[src/rtl/pipe_reg_skid.sv]
// Elastic valid/ready pipeline register with a 2-entry skid buffer and synchronous flush.
// in_ready is decoded from state only, so the ready path is registered in both directions.
module pipe_reg_skid #(
    parameter int unsigned        DATA_W       = 32,
    parameter logic [DATA_W-1:0]  RST_VAL      = '0,
    parameter bit                 CLR_ON_FLUSH = 1'b1
) (
    input  logic              clk,
    input  logic              rst,
    input  logic              flush,
    input  logic              in_valid,
    output logic              in_ready,
    input  logic [DATA_W-1:0] in_data,
    output logic              out_valid,
    input  logic              out_ready,
    output logic [DATA_W-1:0] out_data,
    output logic [1:0]        count
);

    logic              m_q, m_d;
    logic              s_q, s_d;
    logic [DATA_W-1:0] main_q, main_d;
    logic [DATA_W-1:0] skid_q, skid_d;
    logic              accept;
    logic              consume;

    assign in_ready  = ~s_q;
    assign out_valid = m_q;
    assign out_data  = main_q;
    assign count     = {1'b0, m_q} + {1'b0, s_q};

    assign accept  = in_valid & ~s_q & ~flush;
    assign consume = m_q & out_ready & ~flush;

    always_comb begin
        m_d    = m_q;
        s_d    = s_q;
        main_d = main_q;
        skid_d = skid_q;
        if (flush) begin
            m_d = 1'b0;
            s_d = 1'b0;
            if (CLR_ON_FLUSH) begin
                main_d = RST_VAL;
                skid_d = RST_VAL;
            end
        end else begin
            case ({m_q, s_q})
                2'b00: begin
                    if (accept) begin
                        main_d = in_data;
                        m_d    = 1'b1;
                    end
                end
                2'b10: begin
                    if (accept && consume) begin
                        main_d = in_data;
                    end else if (consume) begin
                        m_d = 1'b0;
                    end else if (accept) begin
                        skid_d = in_data;
                        s_d    = 1'b1;
                    end
                end
                2'b11: begin
                    if (consume) begin
                        main_d = skid_q;
                        s_d    = 1'b0;
                    end
                end
                default: begin
                    // Unreachable; fall back to empty rather than hold a skid-only entry.
                    m_d = 1'b0;
                    s_d = 1'b0;
                end
            endcase
        end
    end

    always_ff @(posedge clk or negedge rst) begin
        if (!rst) begin
            m_q    <= 1'b0;
            s_q    <= 1'b0;
            main_q <= RST_VAL;
            skid_q <= RST_VAL;
        end else begin
            m_q    <= m_d;
            s_q    <= s_d;
            main_q <= main_d;
            skid_q <= skid_d;
        end
    end

endmodule

[config.mk]
export PLATFORM = asap7
export DESIGN_NAME = pipe_reg_skid
export DESIGN_NICKNAME = d
export VERILOG_FILES = /design/src/rtl/pipe_reg_skid.sv
export SDC_FILE = /design/constraint.sdc
export NUM_CORES = 1
export LEC_CHECK = 0
export BUFFER_PORTS_ARGS = -buffer_cell BUFx2_ASAP7_75t_R
export CAP_MARGIN = 10
export CORE_ASPECT_RATIO = 0.5
export CORE_MARGIN = 2.5
export CORE_UTILIZATION = 56
export CORNER = WC
export DETAILED_ROUTE_END_ITERATION = 7
export GPL_ROUTABILITY_DRIVEN = 0
export GPL_TIMING_DRIVEN = 0
export PLACE_DENSITY = 0.83
export SLEW_MARGIN = 20
export SYNTH_ARGS = -nofsm -noshare
export SYNTH_HDL_FRONTEND = slang
export SYNTH_SLANG_ARGS = --single-unit
[constraint.sdc]
# times in ps, capacitances in fF
create_clock -name clk -period 420 [get_ports clk]
set_input_delay 63 -clock clk [delete_from_list [all_inputs] [get_ports clk]]
set_output_delay 63 -clock clk [all_outputs]
set_load 1 [all_outputs]
* After elaboration in Yosys (flattened, before gate mapping)
Index checks and enable logic that the tools add are counted.
** Storage, ports and cells
- Bits in registers :: 66
- Output and inout port bits :: 36
- Logic and storage cells :: 51
** Operators by class
- Add/subtract/negate cells :: 1
- Eq/ne operators :: 13
- Muxes and demuxes :: 18
- Bitwise logic cells :: 6
- Reductions and logical operators :: 9
** Operator list (count)
- $mux 32 :: 8
- $pmux 32 s3 :: 1
- $ne 3x3->1 const B :: 7
- $reduce_and 4->1 :: 3
- $ne 2x2->1 const B :: 4
- $mux 1 :: 7
- $pmux 1 s3 :: 2
- $reduce_and 5->1 :: 1
- $and 1x1->1 :: 4
- $eq 2x2->1 const B :: 2
- $reduce_bool 2->1 :: 2
- $reduce_bool 4->1 :: 1
- $add 1x1->2 :: 1
- $logic_not 2->1 :: 1
- $not 1->1 :: 2
- $logic_and 1x1->1 :: 1

* Logic depth before layout (Yosys ltp)
Gate-level depths: netlist (run 1).
- Word-level depth :: 8
- Gate-level depth with buffers :: 7
- Gate-level depth less buffers :: 4

* Worst setup path after synthesis (run 1)
Ideal clock, no wire load.
- Path type :: reg-to-reg
- Start point :: reg s_q
- End point :: reg skid_q[10]
- Setup time :: 38.4 ps
- Data arrival time :: 318.2 ps
- Data required time :: 381.6 ps
- Slack :: 63.4 ps
- Stages on the path, launching flop included :: 7
- Path buffers :: 3
- Clock period less this slack :: 356.6 ps
- Path through :: DFFASRHQNx1 -> BUFx6f -> AND2x2 -> AO21x2 -> BUFx6f -> BUFx6f -> OAI21x1
** Between the ends
- Word-level cells in the longest chain between the ends :: 6
- Elaborated cells on any way between the ends :: 9
- Classes of those cells :: eq/ne: 2; bitwise: 3; reduce/logical: 4
** RTL lines
- from (decl) :: line 21 : logic s_q, s_d;
- from (signal assigned) :: line 83 : s_q <= 1'b0;
- from (signal assigned) :: line 88 : s_q <= s_d;
- $not 1->1 :: line 32 : assign accept = in_valid & ~s_q & ~flush;
- $and 1x1->1 (2 in series) :: line 32
- $logic_and 1x1->1 :: line 56 : if (accept && consume) begin
- $ne 2x2->1 (no source line)
- $reduce_and 4->1 (no source line) *
- to (signal assigned) :: line 90 : skid_q <= skid_d;
- to (decl) :: line 23 : logic [DATA_W-1:0] skid_q, skid_d;
Mark *: on every way between the ends. The rest lies on a longest branch, timed or not.
A chain may end at the register's enable or synchronous reset.

* Worst setup path in the final report (run 1)
- Start point :: reg m_q (netlist: out_valid)
- End point :: out count[0]
** Between the ends
- Word-level cells in the longest chain between the ends :: 1
** RTL lines
- from (decl) :: line 20 : logic m_q, m_d;
- from (signal assigned) :: line 87 : m_q <= m_d;
- $add 1x1->2 :: line 30 : assign count = {1'b0, m_q} + {1'b0, s_q};
- to (decl) :: line 17 : output logic [1:0] count
No other way between the ends.

==> results of run 1 <==
==> worst min path at each step <==
stage | startpoint | end | slack, ps | depth (start not counted)
2_1_floorplan | rst | out_data[0]$_DFFE_PN0P_ | 35 | 0
3_3_place_gp | skid_q[11]$_DFFE_PN0P_ | skid_q[11]$_DFFE_PN0P_ | 80 | 1
3_5_place_dp | rst | skid_q[2]$_DFFE_PN0P_ | 79 | 1
4_1_cts | in_data[7] | skid_q[7]$_DFFE_PN0P_ | 14 | 4
5_1_grt | rst | skid_q[3]$_DFFE_PN0P_ | 10 | 3
6_report | in_data[14] | skid_q[14]$_DFFE_PN0P_ | 16 | 4
==> flip-flops by register name, summed over array words and instances, names as in the netlist <==
signal,cells
s_q,1
out_valid,1
skid_q,32
out_data,32
==> layout make-up <==
cell class,count,area [µm²]
Sequential cell,66,25.0
Tie cell,66,2.89
Buffer,23,2.76
Fill cell,463,20.6
Tap cell,46,1.34
Clock buffer,11,1.33
Clock inverter,5,0.423
Timing Repair Buffer,79,6.28
Inverter,68,3.11
Multi-Input combinational cell,173,18.4
==> power breakdown <==
part / switching [mW] / internal [mW] / total, mW
clock network: 0.0545 / 0.0503 / 0.105
registers: 0.00772 / 0.113 / 0.121
logic: 0.0338 / 0.0304 / 0.0647
total: 0.0960 / 0.194 / 0.290
==> cells in the final DEF (no fill, tap or decap), types with 3 or more instances in the layout <==
| cell type | n |
|---|---|
| AND3x1 | 16 |
| AO21x1 | 14 |
| AO21x2 | 5 |
| BUFx12f | 3 |
| BUFx2 | 85 |
| BUFx3 | 4 |
| BUFx4 | 10 |
| BUFx6f | 5 |
| DFFASRHQNx1 | 66 |
| INVx1 | 65 |
| INVx4 | 3 |
| NAND2x1 | 17 |
| OA21x2 | 32 |
| OAI21x1 | 16 |
| OAI22x1 | 32 |
| OR3x1 | 31 |
| TIEHIx1 | 66 |
==> cells by family after synthesis <==
logic type | count (synthesis) | synth area share
AOI/OAI and AO/OA | 103 | 0.243
buffers and inverters | 94 | 0.121
and+or+nand+nor | 69 | 0.126
DFF | 66 | 0.506
xor gates and xnor gates | 1 | 0.00324
other | 1 | 0.000884
==> metrics by stage <==
stage	utilization	setup TNS (ps)	instances	instance area (µm²)
4_1_cts	0.747	0	535	61.4
2_1_floorplan	-	0	399	52.3
3_5_place_dp	0.725	0	519	59.6
6_report	0.749	0	537	61.6
5_1_grt	0.749	-5.41	537	61.6
3_3_place_gp	0.717	0	517	58.9
==> worst max-delay path, delay by kind of cell, from the launching register on <==
family                 cells  cell delay (ps)
buffers and inverters      2               86
flip-flops                 1              109
XOR/XNOR                   1               57
==> per-layer routing <==
layer	vias up	global-route usage	wire length [µm]	share of wire
M1	1332	-	-	-
M2	1850	0.129	388	0.37
M3	228	0.111	461	0.44
M4	57	0.0358	130	0.12
M5	0	0.0283	70	0.067
M6	0	0	0	0
M7	-	0	0	0
==> timing repair <==
| action | CTS | global route |
|---|---|---|
| hold buffers | 2 | 0 |
| gates resized for setup | 5 | 1 |
| endpoints found under the hold margin | 16 | 0 |
| cloned | 0 | 0 |
| setup endpoints to repair | 3 | 2 |
| setup buffers | 1 | 2 |
==> qor.yml, run 1 <==
clock_network:
  clockBufferDepth: 2
  numCtsBuffers: 9
  clock-sinks: 66
  worstSkewPairLatency_ps: 92
  clk_pin_slew_ps: 33
  htree_levels: 3
  root_buffer: "BUFx4"
  cts_tree: "built"
sta:
  finalHoldViolCount: 0
  skew_ps: 5.57
  relSlewSlack: 0.661
  max_freq_mhz: 2430
  hold_slack_ps: 16.2
  min_period_over_period: 0.978
  maxSlewViolCount: 0
  setup_slack_ps: 9.08
  tightestPinTransition_ps: 108
  rsz0062_at_grt: "true"
  period_needed_ps: 411
  setup_viol: 0
cells_and_area:
  antenna_cells: 0
  fin_nets: 523
  drive_above_1_share: 0.336
  areaGrowthSynthToFinish_pct: 24.5
worst_setup_path:
  path_class: "reg2out"
  endpoint_kind: "output pin"
  worstPathRequired_ps: 357
  slowest_delay_ps: 109
  crit_arrival_ps: 348
  reg2reg_from: "s_q$_DFFE_PN0P_"
  worstPathCellList: "BUFx4f -> XOR2x2 -> BUFx2"
  worst_setup_path_start_kind: "flip-flop"
  reg2reg_depth: 6
  reg2reg_slack_ps: 27
  crit_end: "count[0]"
  critPathLaunch: "out_valid$_DFFE_PN0P_"
  critPathMaxFanout: 19
  r2r-end: "skid_q[10]$_DFFE_PN0P_"
  crit_slowest_cell: "DFFASRHQNx1"
logic_synthesis:
  ys.flop_type: "DFFASRHQNx1"
  synth.avg_cell_area_um2: 0.148
  ys_warn_count: 1
  synth_top_cell_by_area: "DFFASRHQNx1"
  synthCells: 334
  syn_area_um2: 49.5
  async_reset_ff_frac: 1.00
  yosysUniqueCellTypes: 25
  yosysSeqAreaShare: 0.506
  synth-seq-cells: 66
  synth_top_area_share: 0.506
  synth_common_cells: "DFFASRHQNx1, INVx1, OA21x2, OAI22x1, OR3x1"
  synth_most_common_cell: "DFFASRHQNx1"
  synthTopCellsByArea: "DFFASRHQNx1, OAI22x1, OA21x2, INVx1, OR3x1"
grt:
  grt_max_degree: 28
  overflow: 0
  grt_pass1_wl_um: 1700
  grt_use_total: 0.0618
  grt_pass1_vias: 3306
drt:
  wl_um: 1050
  vias: 3467
  via_per_inst: 6.46
  drc: 0
  first_pass_iters: 4
  ant_nets: 0
  routedWlPerCell_um: 1.96
  drtIter0Drc: 71
run:
  maxCapViolations: 0
place:
  portBuffers: 72
  place_ws_ps: 46.5
  dp_hpwl_um: 801
run_status:
  status: "finished, final reports clean"
power:
  cellLeakagePower_nw: 610
  finalPower_mw: 0.290
  powerDensity_mw_per_mm2: 4710
  worst_ir_drop_vdd_mv: 2.52
floorplan:
  start_util: 0.602
  rows: 23
  die_h_um: 11.6
  die_w_um: 18.3
  io_pins: 73
  die_area_um2: 213
  coreArea_um2: 82.2
worst_hold_path:
  hp-class: "in2reg"
Note: power is estimated with default switching activity, not from simulation.
==> inputs of run 2 (changes only) <==
--- a/config.mk
+++ b/config.mk
@@ -9,12 +9,12 @@
 export CAP_MARGIN = 10
 export CORE_ASPECT_RATIO = 0.5
 export CORE_MARGIN = 2.5
-export CORE_UTILIZATION = 56
+export CORE_UTILIZATION = 35
 export CORNER = WC
 export DETAILED_ROUTE_END_ITERATION = 7
 export GPL_ROUTABILITY_DRIVEN = 0
 export GPL_TIMING_DRIVEN = 0
-export PLACE_DENSITY = 0.83
+export PLACE_DENSITY = 0.58
 export SLEW_MARGIN = 20
 export SYNTH_ARGS = -nofsm -noshare
 export SYNTH_HDL_FRONTEND = slang
==> qor.yml, run 2 (synthesis gave the netlist of run 1 again) <==
drt:
  drc: 0  # unchanged
  route.m3.wl_um: 511  # was 461 µm
  vias: 3462  # was 3467
  ant_nets: 0  # unchanged
  m2Wirelength_um: 458  # was 388 µm
  routedWlPerCell_um: 2.11  # was 1.96 µm
  first_pass_iters: 3  # was 4
  via_per_inst: 6.27  # was 6.46
  m4WireLength_um: 105  # was 130 µm
  drtIter0Drc: 99  # was 71
  wl_um: 1170  # was 1050 µm
grt:
  overflow: 0  # unchanged
  grt_pass1_wl_um: 1750  # was 1700 µm
  grt_max_degree: 32  # was 28
  grt_use_total: 0.0480  # was 0.0618
  grt_pass1_vias: 3169  # was 3306
power:
  powerDensity_mw_per_mm2: 4730  # was 4710 mW/mm²
  finalPower_mw: 0.294  # was 0.290 mW
  worst_ir_drop_vdd_mv: 1.51  # was 2.52 mV
  cellLeakagePower_nw: 618  # was 610 nW
cells_and_area:
  fin_nets: 525  # was 523
  multi_input_area_um2: 18.4  # unchanged
  seq_area_um2: 25.0  # unchanged
  mostFrequentLayoutCell: "BUFx2"  # unchanged
  instances_no_fill: 552  # was 537
  n_fill_cell: 781  # was 463
  antenna_cells: 0  # unchanged
  drive_above_1_share: 0.337  # was 0.336
  areaGrowthSynthToFinish_pct: 25.7  # was 24.5%
  fin_util: 0.459  # was 0.749
  final_cell_mix: "BUFx2, DFFASRHQNx1, TIEHIx1"  # unchanged
clock_network:
  clockBufferDepth: 2  # unchanged
  clk_pin_slew_ps: 33  # about the same
  htree_levels: 3  # unchanged
  root_buffer: "BUFx4"  # unchanged
  clock-sinks: 66  # unchanged
  numCtsBuffers: 9  # unchanged
  cts_tree: "built"  # unchanged
  worstSkewPairLatency_ps: 89  # was 92 ps
sta:
  period_needed_ps: 414  # was 411 ps
  setup_viol: 0  # unchanged
  fin_tns_setup_ps: 0  # unchanged
  relSlewSlack: 0.711  # was 0.661
  min_period_over_period: 0.985  # was 0.978
  max_freq_mhz: 2420  # was 2430 MHz
  tightestPinTransition_ps: 92.4  # was 108 ps
  skew_ps: 5.68  # was 5.57 ps
  rsz0062_at_grt: "true"  # unchanged
  maxSlewViolCount: 0  # unchanged
  finalHoldViolCount: 0  # unchanged
worst_setup_path:
  worst_setup_path_start_kind: "flip-flop"  # unchanged
  crit_arrival_ps: 351  # was 348 ps
  endpoint_kind: "output pin"  # unchanged
  critPathMaxFanout: 19  # unchanged
  worstPathRequired_ps: 357  # about the same
  path_class: "reg2out"  # unchanged
floorplan:
  die_h_um: 13.4  # was 11.6 µm
  io_pins: 73  # unchanged
  die_area_um2: 292  # was 213 µm²
  coreArea_um2: 136  # was 82.2 µm²
  start_util: 0.365  # was 0.602
  rows: 30  # was 23
  die_w_um: 21.8  # was 18.3 µm
run:
  maxCapViolations: 0  # unchanged
run_status:
  status: "finished, final reports clean"  # unchanged
place:
  portBuffers: 72  # unchanged
  dp_cells: 533  # was 519
  dp_hpwl_um: 873  # was 801 µm
worst_hold_path:
  hp-class: "in2reg"  # unchanged
-- run 2: metrics by stage --
step                instance area [µm²]  hold slack, ps  worst slack [ps]
floorplan                          52.3            34.8              63.4
global placement                   59.3            80.5              43.7
detailed placement                 60.0            70.5              42.3
CTS                                61.8            15.4              1.18
global route                       62.2            14.2             -8.46
finish                             62.2            17.0              6.25
-- run 2: path summary, 6_finish.rpt --
kind | startpoint | to | slack [ps] | cells past startpoint
min in group asynchronous | rst | skid_q[20]$_DFFE_PN0P_ | 26 | 3
worst max register to register | s_q$_DFFE_PN0P_ | skid_q[8]$_DFFE_PN0P_ | 27 | 6
max in group asynchronous | rst | skid_q[4]$_DFFE_PN0P_ | 358 | 3
worst min register to register | skid_q[3]$_DFFE_PN0P_ | skid_q[3]$_DFFE_PN0P_ | 81 | 1
worst min-delay path | in_data[9] | skid_q[9]$_DFFE_PN0P_ | 17 | 4
worst max-delay path | out_valid$_DFFE_PN0P_ | count[0] | 6 | 3
-- run 2: layout make-up --
type | instances | share of cell area
buffer | 23 | 0.0443
clock buffer | 14 | 0.0277
clock inverter | 1 | 0.00117
inverter | 68 | 0.0504
multi-input combinational | 173 | 0.296
sequential | 66 | 0.402
tap | 60 | 0.0281
tie | 66 | 0.0464
timing repair buffer | 81 | 0.103
-- run 2: what timing repair did --
item                                    CTS  global route
pin swaps                                 0             0
endpoints found under the hold margin     6             0
setup buffers                             1             4
cloned                                    0             0
hold buffers                              2             0
gates resized for setup                   5             2
endpoints found under the setup margin    3             2
-- run 2: critical path: stages, from the launching register on --
cell and delay (ps):
DFFASRHQNx1 111, BUFx4f 59, XOR2x2 58, BUFx2 28
-- run 2: where the power goes --
| part | internal (mW) | switching (mW) | leakage (nW) | total [mW] |
|---|---|---|---|---|
| clock network | 0.0591 | 0.0497 | 31.0 | 0.109 |
| logic | 0.0305 | 0.0340 | 450 | 0.0649 |
| registers | 0.113 | 0.00770 | 136 | 0.121 |
| total | 0.202 | 0.0914 | 618 | 0.294 |
-- run 2: per-layer routing --
layer  GRT usage  share of wire
M7             0              0
M6             0              0
M5        0.0240          0.076
M4        0.0226          0.090
M3        0.0868           0.44
M2         0.103           0.39
==> inputs of run 3 (changes only) <==
--- a/config.mk
+++ b/config.mk
@@ -15,6 +15,7 @@
 export GPL_ROUTABILITY_DRIVEN = 0
 export GPL_TIMING_DRIVEN = 0
 export PLACE_DENSITY = 0.58
+export RECOVER_POWER = 50
 export SLEW_MARGIN = 20
 export SYNTH_ARGS = -nofsm -noshare
 export SYNTH_HDL_FRONTEND = slang
==> qor.yml, run 3 (synthesis gave the netlist of run 1 again) <==
floorplan:
  io_pins: 73  # unchanged
  die_w_um: 21.8  # unchanged
  die_area_um2: 292  # unchanged
  coreArea_um2: 136  # unchanged
  rows: 30  # unchanged
  die_h_um: 13.4  # unchanged
  start_util: 0.365  # unchanged
cells_and_area:
  fin_nets: 525  # unchanged
  instances_no_fill: 552  # unchanged
  antenna_cells: 0  # unchanged
  areaGrowthSynthToFinish_pct: 24.7  # was 25.7%
  drive_above_1_share: 0.337  # unchanged
  n_fill_cell: 781  # unchanged
  mostFrequentLayoutCell: "BUFx2"  # unchanged
  final_cell_mix: "BUFx2, DFFASRHQNx1, TIEHIx1"  # unchanged
sta:
  tightestPinTransition_ps: 218  # was 92.4 ps
  rsz0062_at_grt: "true"  # unchanged
  relSlewSlack: 0.318  # was 0.711
  maxSlewViolCount: 0  # unchanged
  period_needed_ps: 413  # was 414 ps
  setup_viol: 0  # unchanged
  min_period_over_period: 0.983  # was 0.985
  fin_tns_setup_ps: 0  # unchanged
  setup_slack_ps: 7.05  # was 6.25 ps
  finalHoldViolCount: 0  # unchanged
  skew_ps: 5.37  # was 5.68 ps
  max_freq_mhz: 2420  # about the same
  hold_slack_ps: 17.0  # about the same
worst_setup_path:
  reg2reg_depth: 6  # unchanged
  path_class: "reg2out"  # unchanged
  endpoint_kind: "output pin"  # unchanged
  worst_setup_path_start_kind: "flip-flop"  # unchanged
  reg2reg_from: "s_q$_DFFE_PN0P_"  # unchanged
  worstPathCellList: "BUFx4f -> XOR2x2 -> BUFx2"  # unchanged
  critPathMaxFanout: 19  # unchanged
  slowest_delay_ps: 111  # about the same
  crit_arrival_ps: 350  # was 351 ps
  reg2reg_slack_ps: 28  # was 27 ps
  r2r-end: "skid_q[8]$_DFFE_PN0P_"  # unchanged
  crit_slowest_cell: "DFFASRHQNx1"  # unchanged
  worstPathRequired_ps: 357  # about the same
clock_network:
  clock-sinks: 66  # unchanged
  clk_pin_slew_ps: 33  # about the same
  worstSkewPairLatency_ps: 91  # was 89 ps
  numCtsBuffers: 9  # unchanged
  cts_tree: "built"  # unchanged
  htree_levels: 3  # unchanged
  root_buffer: "BUFx4"  # unchanged
  clockBufferDepth: 2  # unchanged
drt:
  route.m3.wl_um: 513  # was 511 µm
  drc: 0  # unchanged
  first_pass_iters: 3  # unchanged
  vias: 3466  # was 3462
  topRoutingLayerUsed: "M5"  # unchanged
  routedWlPerCell_um: 2.11  # unchanged
  wl_um: 1170  # unchanged
  m2Wirelength_um: 458  # unchanged
  ant_nets: 0  # unchanged
  m4WireLength_um: 105  # unchanged
  via_per_inst: 6.28  # was 6.27
  drtIter0Drc: 89  # was 99
place:
  dp_hpwl_um: 873  # unchanged
  dp_cells: 533  # unchanged
  portBuffers: 72  # unchanged
  place_ws_ps: 42.3  # unchanged
grt:
  overflow: 0  # unchanged
  grt_max_degree: 32  # unchanged
  grt_pass1_wl_um: 1750  # unchanged
  grt_pass1_vias: 3169  # unchanged
  grt_use_total: 0.0480  # unchanged
worst_hold_path:
  hp-start: "in_data[9]"  # unchanged
  hold_depth: 4  # unchanged
  hp-class: "in2reg"  # unchanged
  hold_path_end: "skid_q[9]$_DFFE_PN0P_"  # unchanged
power:
  finalPower_mw: 0.293  # was 0.294 mW
  cellLeakagePower_nw: 605  # was 618 nW
  worst_ir_drop_vdd_mv: 1.51  # about the same
  powerDensity_mw_per_mm2: 4750  # was 4730 mW/mm²
run_status:
  status: "finished, final reports clean"  # unchanged
run:
  maxCapViolations: 0  # unchanged
run 3: changes by cell type in the layout (fill, tap and decap cells not counted):
cell	before	now
BUFx2	88	90
BUFx16f	2	0
run 3: through the flow:
stage | cell area [µm²] | util
global placement | 59.3 | 0.437
global route | 61.7 | 0.455
finish | 61.7 | 0.455
detailed placement | 60.0 | 0.442
CTS | 61.8 | 0.456
floorplan | 52.3 | -
run 3: how the worst max path moves through the flow:
| stage | from | endpoint | slack [ps] |
|---|---|---|---|
| after floorplan | s_q$_DFFE_PN0P_ | skid_q[10]$_DFFE_PN0P_ | 63 |
| after global placement | out_valid$_DFFE_PN0P_ | count[1] | 44 |
| after detailed placement | s_q$_DFFE_PN0P_ | skid_q[8]$_DFFE_PN0P_ | 42 |
| after CTS | out_valid$_DFFE_PN0P_ | count[0] | 1 |
| after global routing | out_valid$_DFFE_PN0P_ | count[0] | -8 |
| final | out_valid$_DFFE_PN0P_ | count[0] | 7 |
run 3: routing by layer:
metal,vias to the layer above,GRT usage
M1,1335,-
M2,1890,0.103
M3,173,0.0868
M4,68,0.0226
M5,0,0.0240
M6,0,0
M7,-,0
run 3: worst max-delay path, delay by kind of cell (launching register included):
| kind | cells | cell delay, ps |
|---|---|---|
| DFF | 1 | 111 |
| xor gates and xnor gates | 1 | 58 |
| buffers and inverters | 2 | 87 |
run 3: where the power goes:
group / internal (mW) / switching (mW) / total [mW]
registers: 0.113 / 0.00769 / 0.121
clock network: 0.0591 / 0.0496 / 0.109
logic: 0.0293 / 0.0338 / 0.0636
run 3: final cells by class:
| class | count | area [µm²] | area share |
|---|---|---|---|
| sequential | 66 | 25.0 | 0.405 |
| multi-input combinational | 173 | 18.4 | 0.299 |
| timing repair buffer | 81 | 5.93 | 0.0962 |
| inverter | 68 | 3.13 | 0.0508 |
| tie | 66 | 2.89 | 0.0468 |
| buffer | 23 | 2.76 | 0.0447 |
| tap | 60 | 1.75 | 0.0284 |
| clock buffer | 14 | 1.72 | 0.0279 |
| clock inverter | 1 | 0.0729 | 0.00118 |
run 3: timing repair:
| item | in CTS | in global routing |
|---|---|---|
| endpoints found under the hold margin | 6 | 0 |
| hold buffers | 2 | 0 |
| gates resized for setup | 5 | 2 |
| endpoints found under the setup margin | 3 | 2 |
| setup buffers | 1 | 4 |
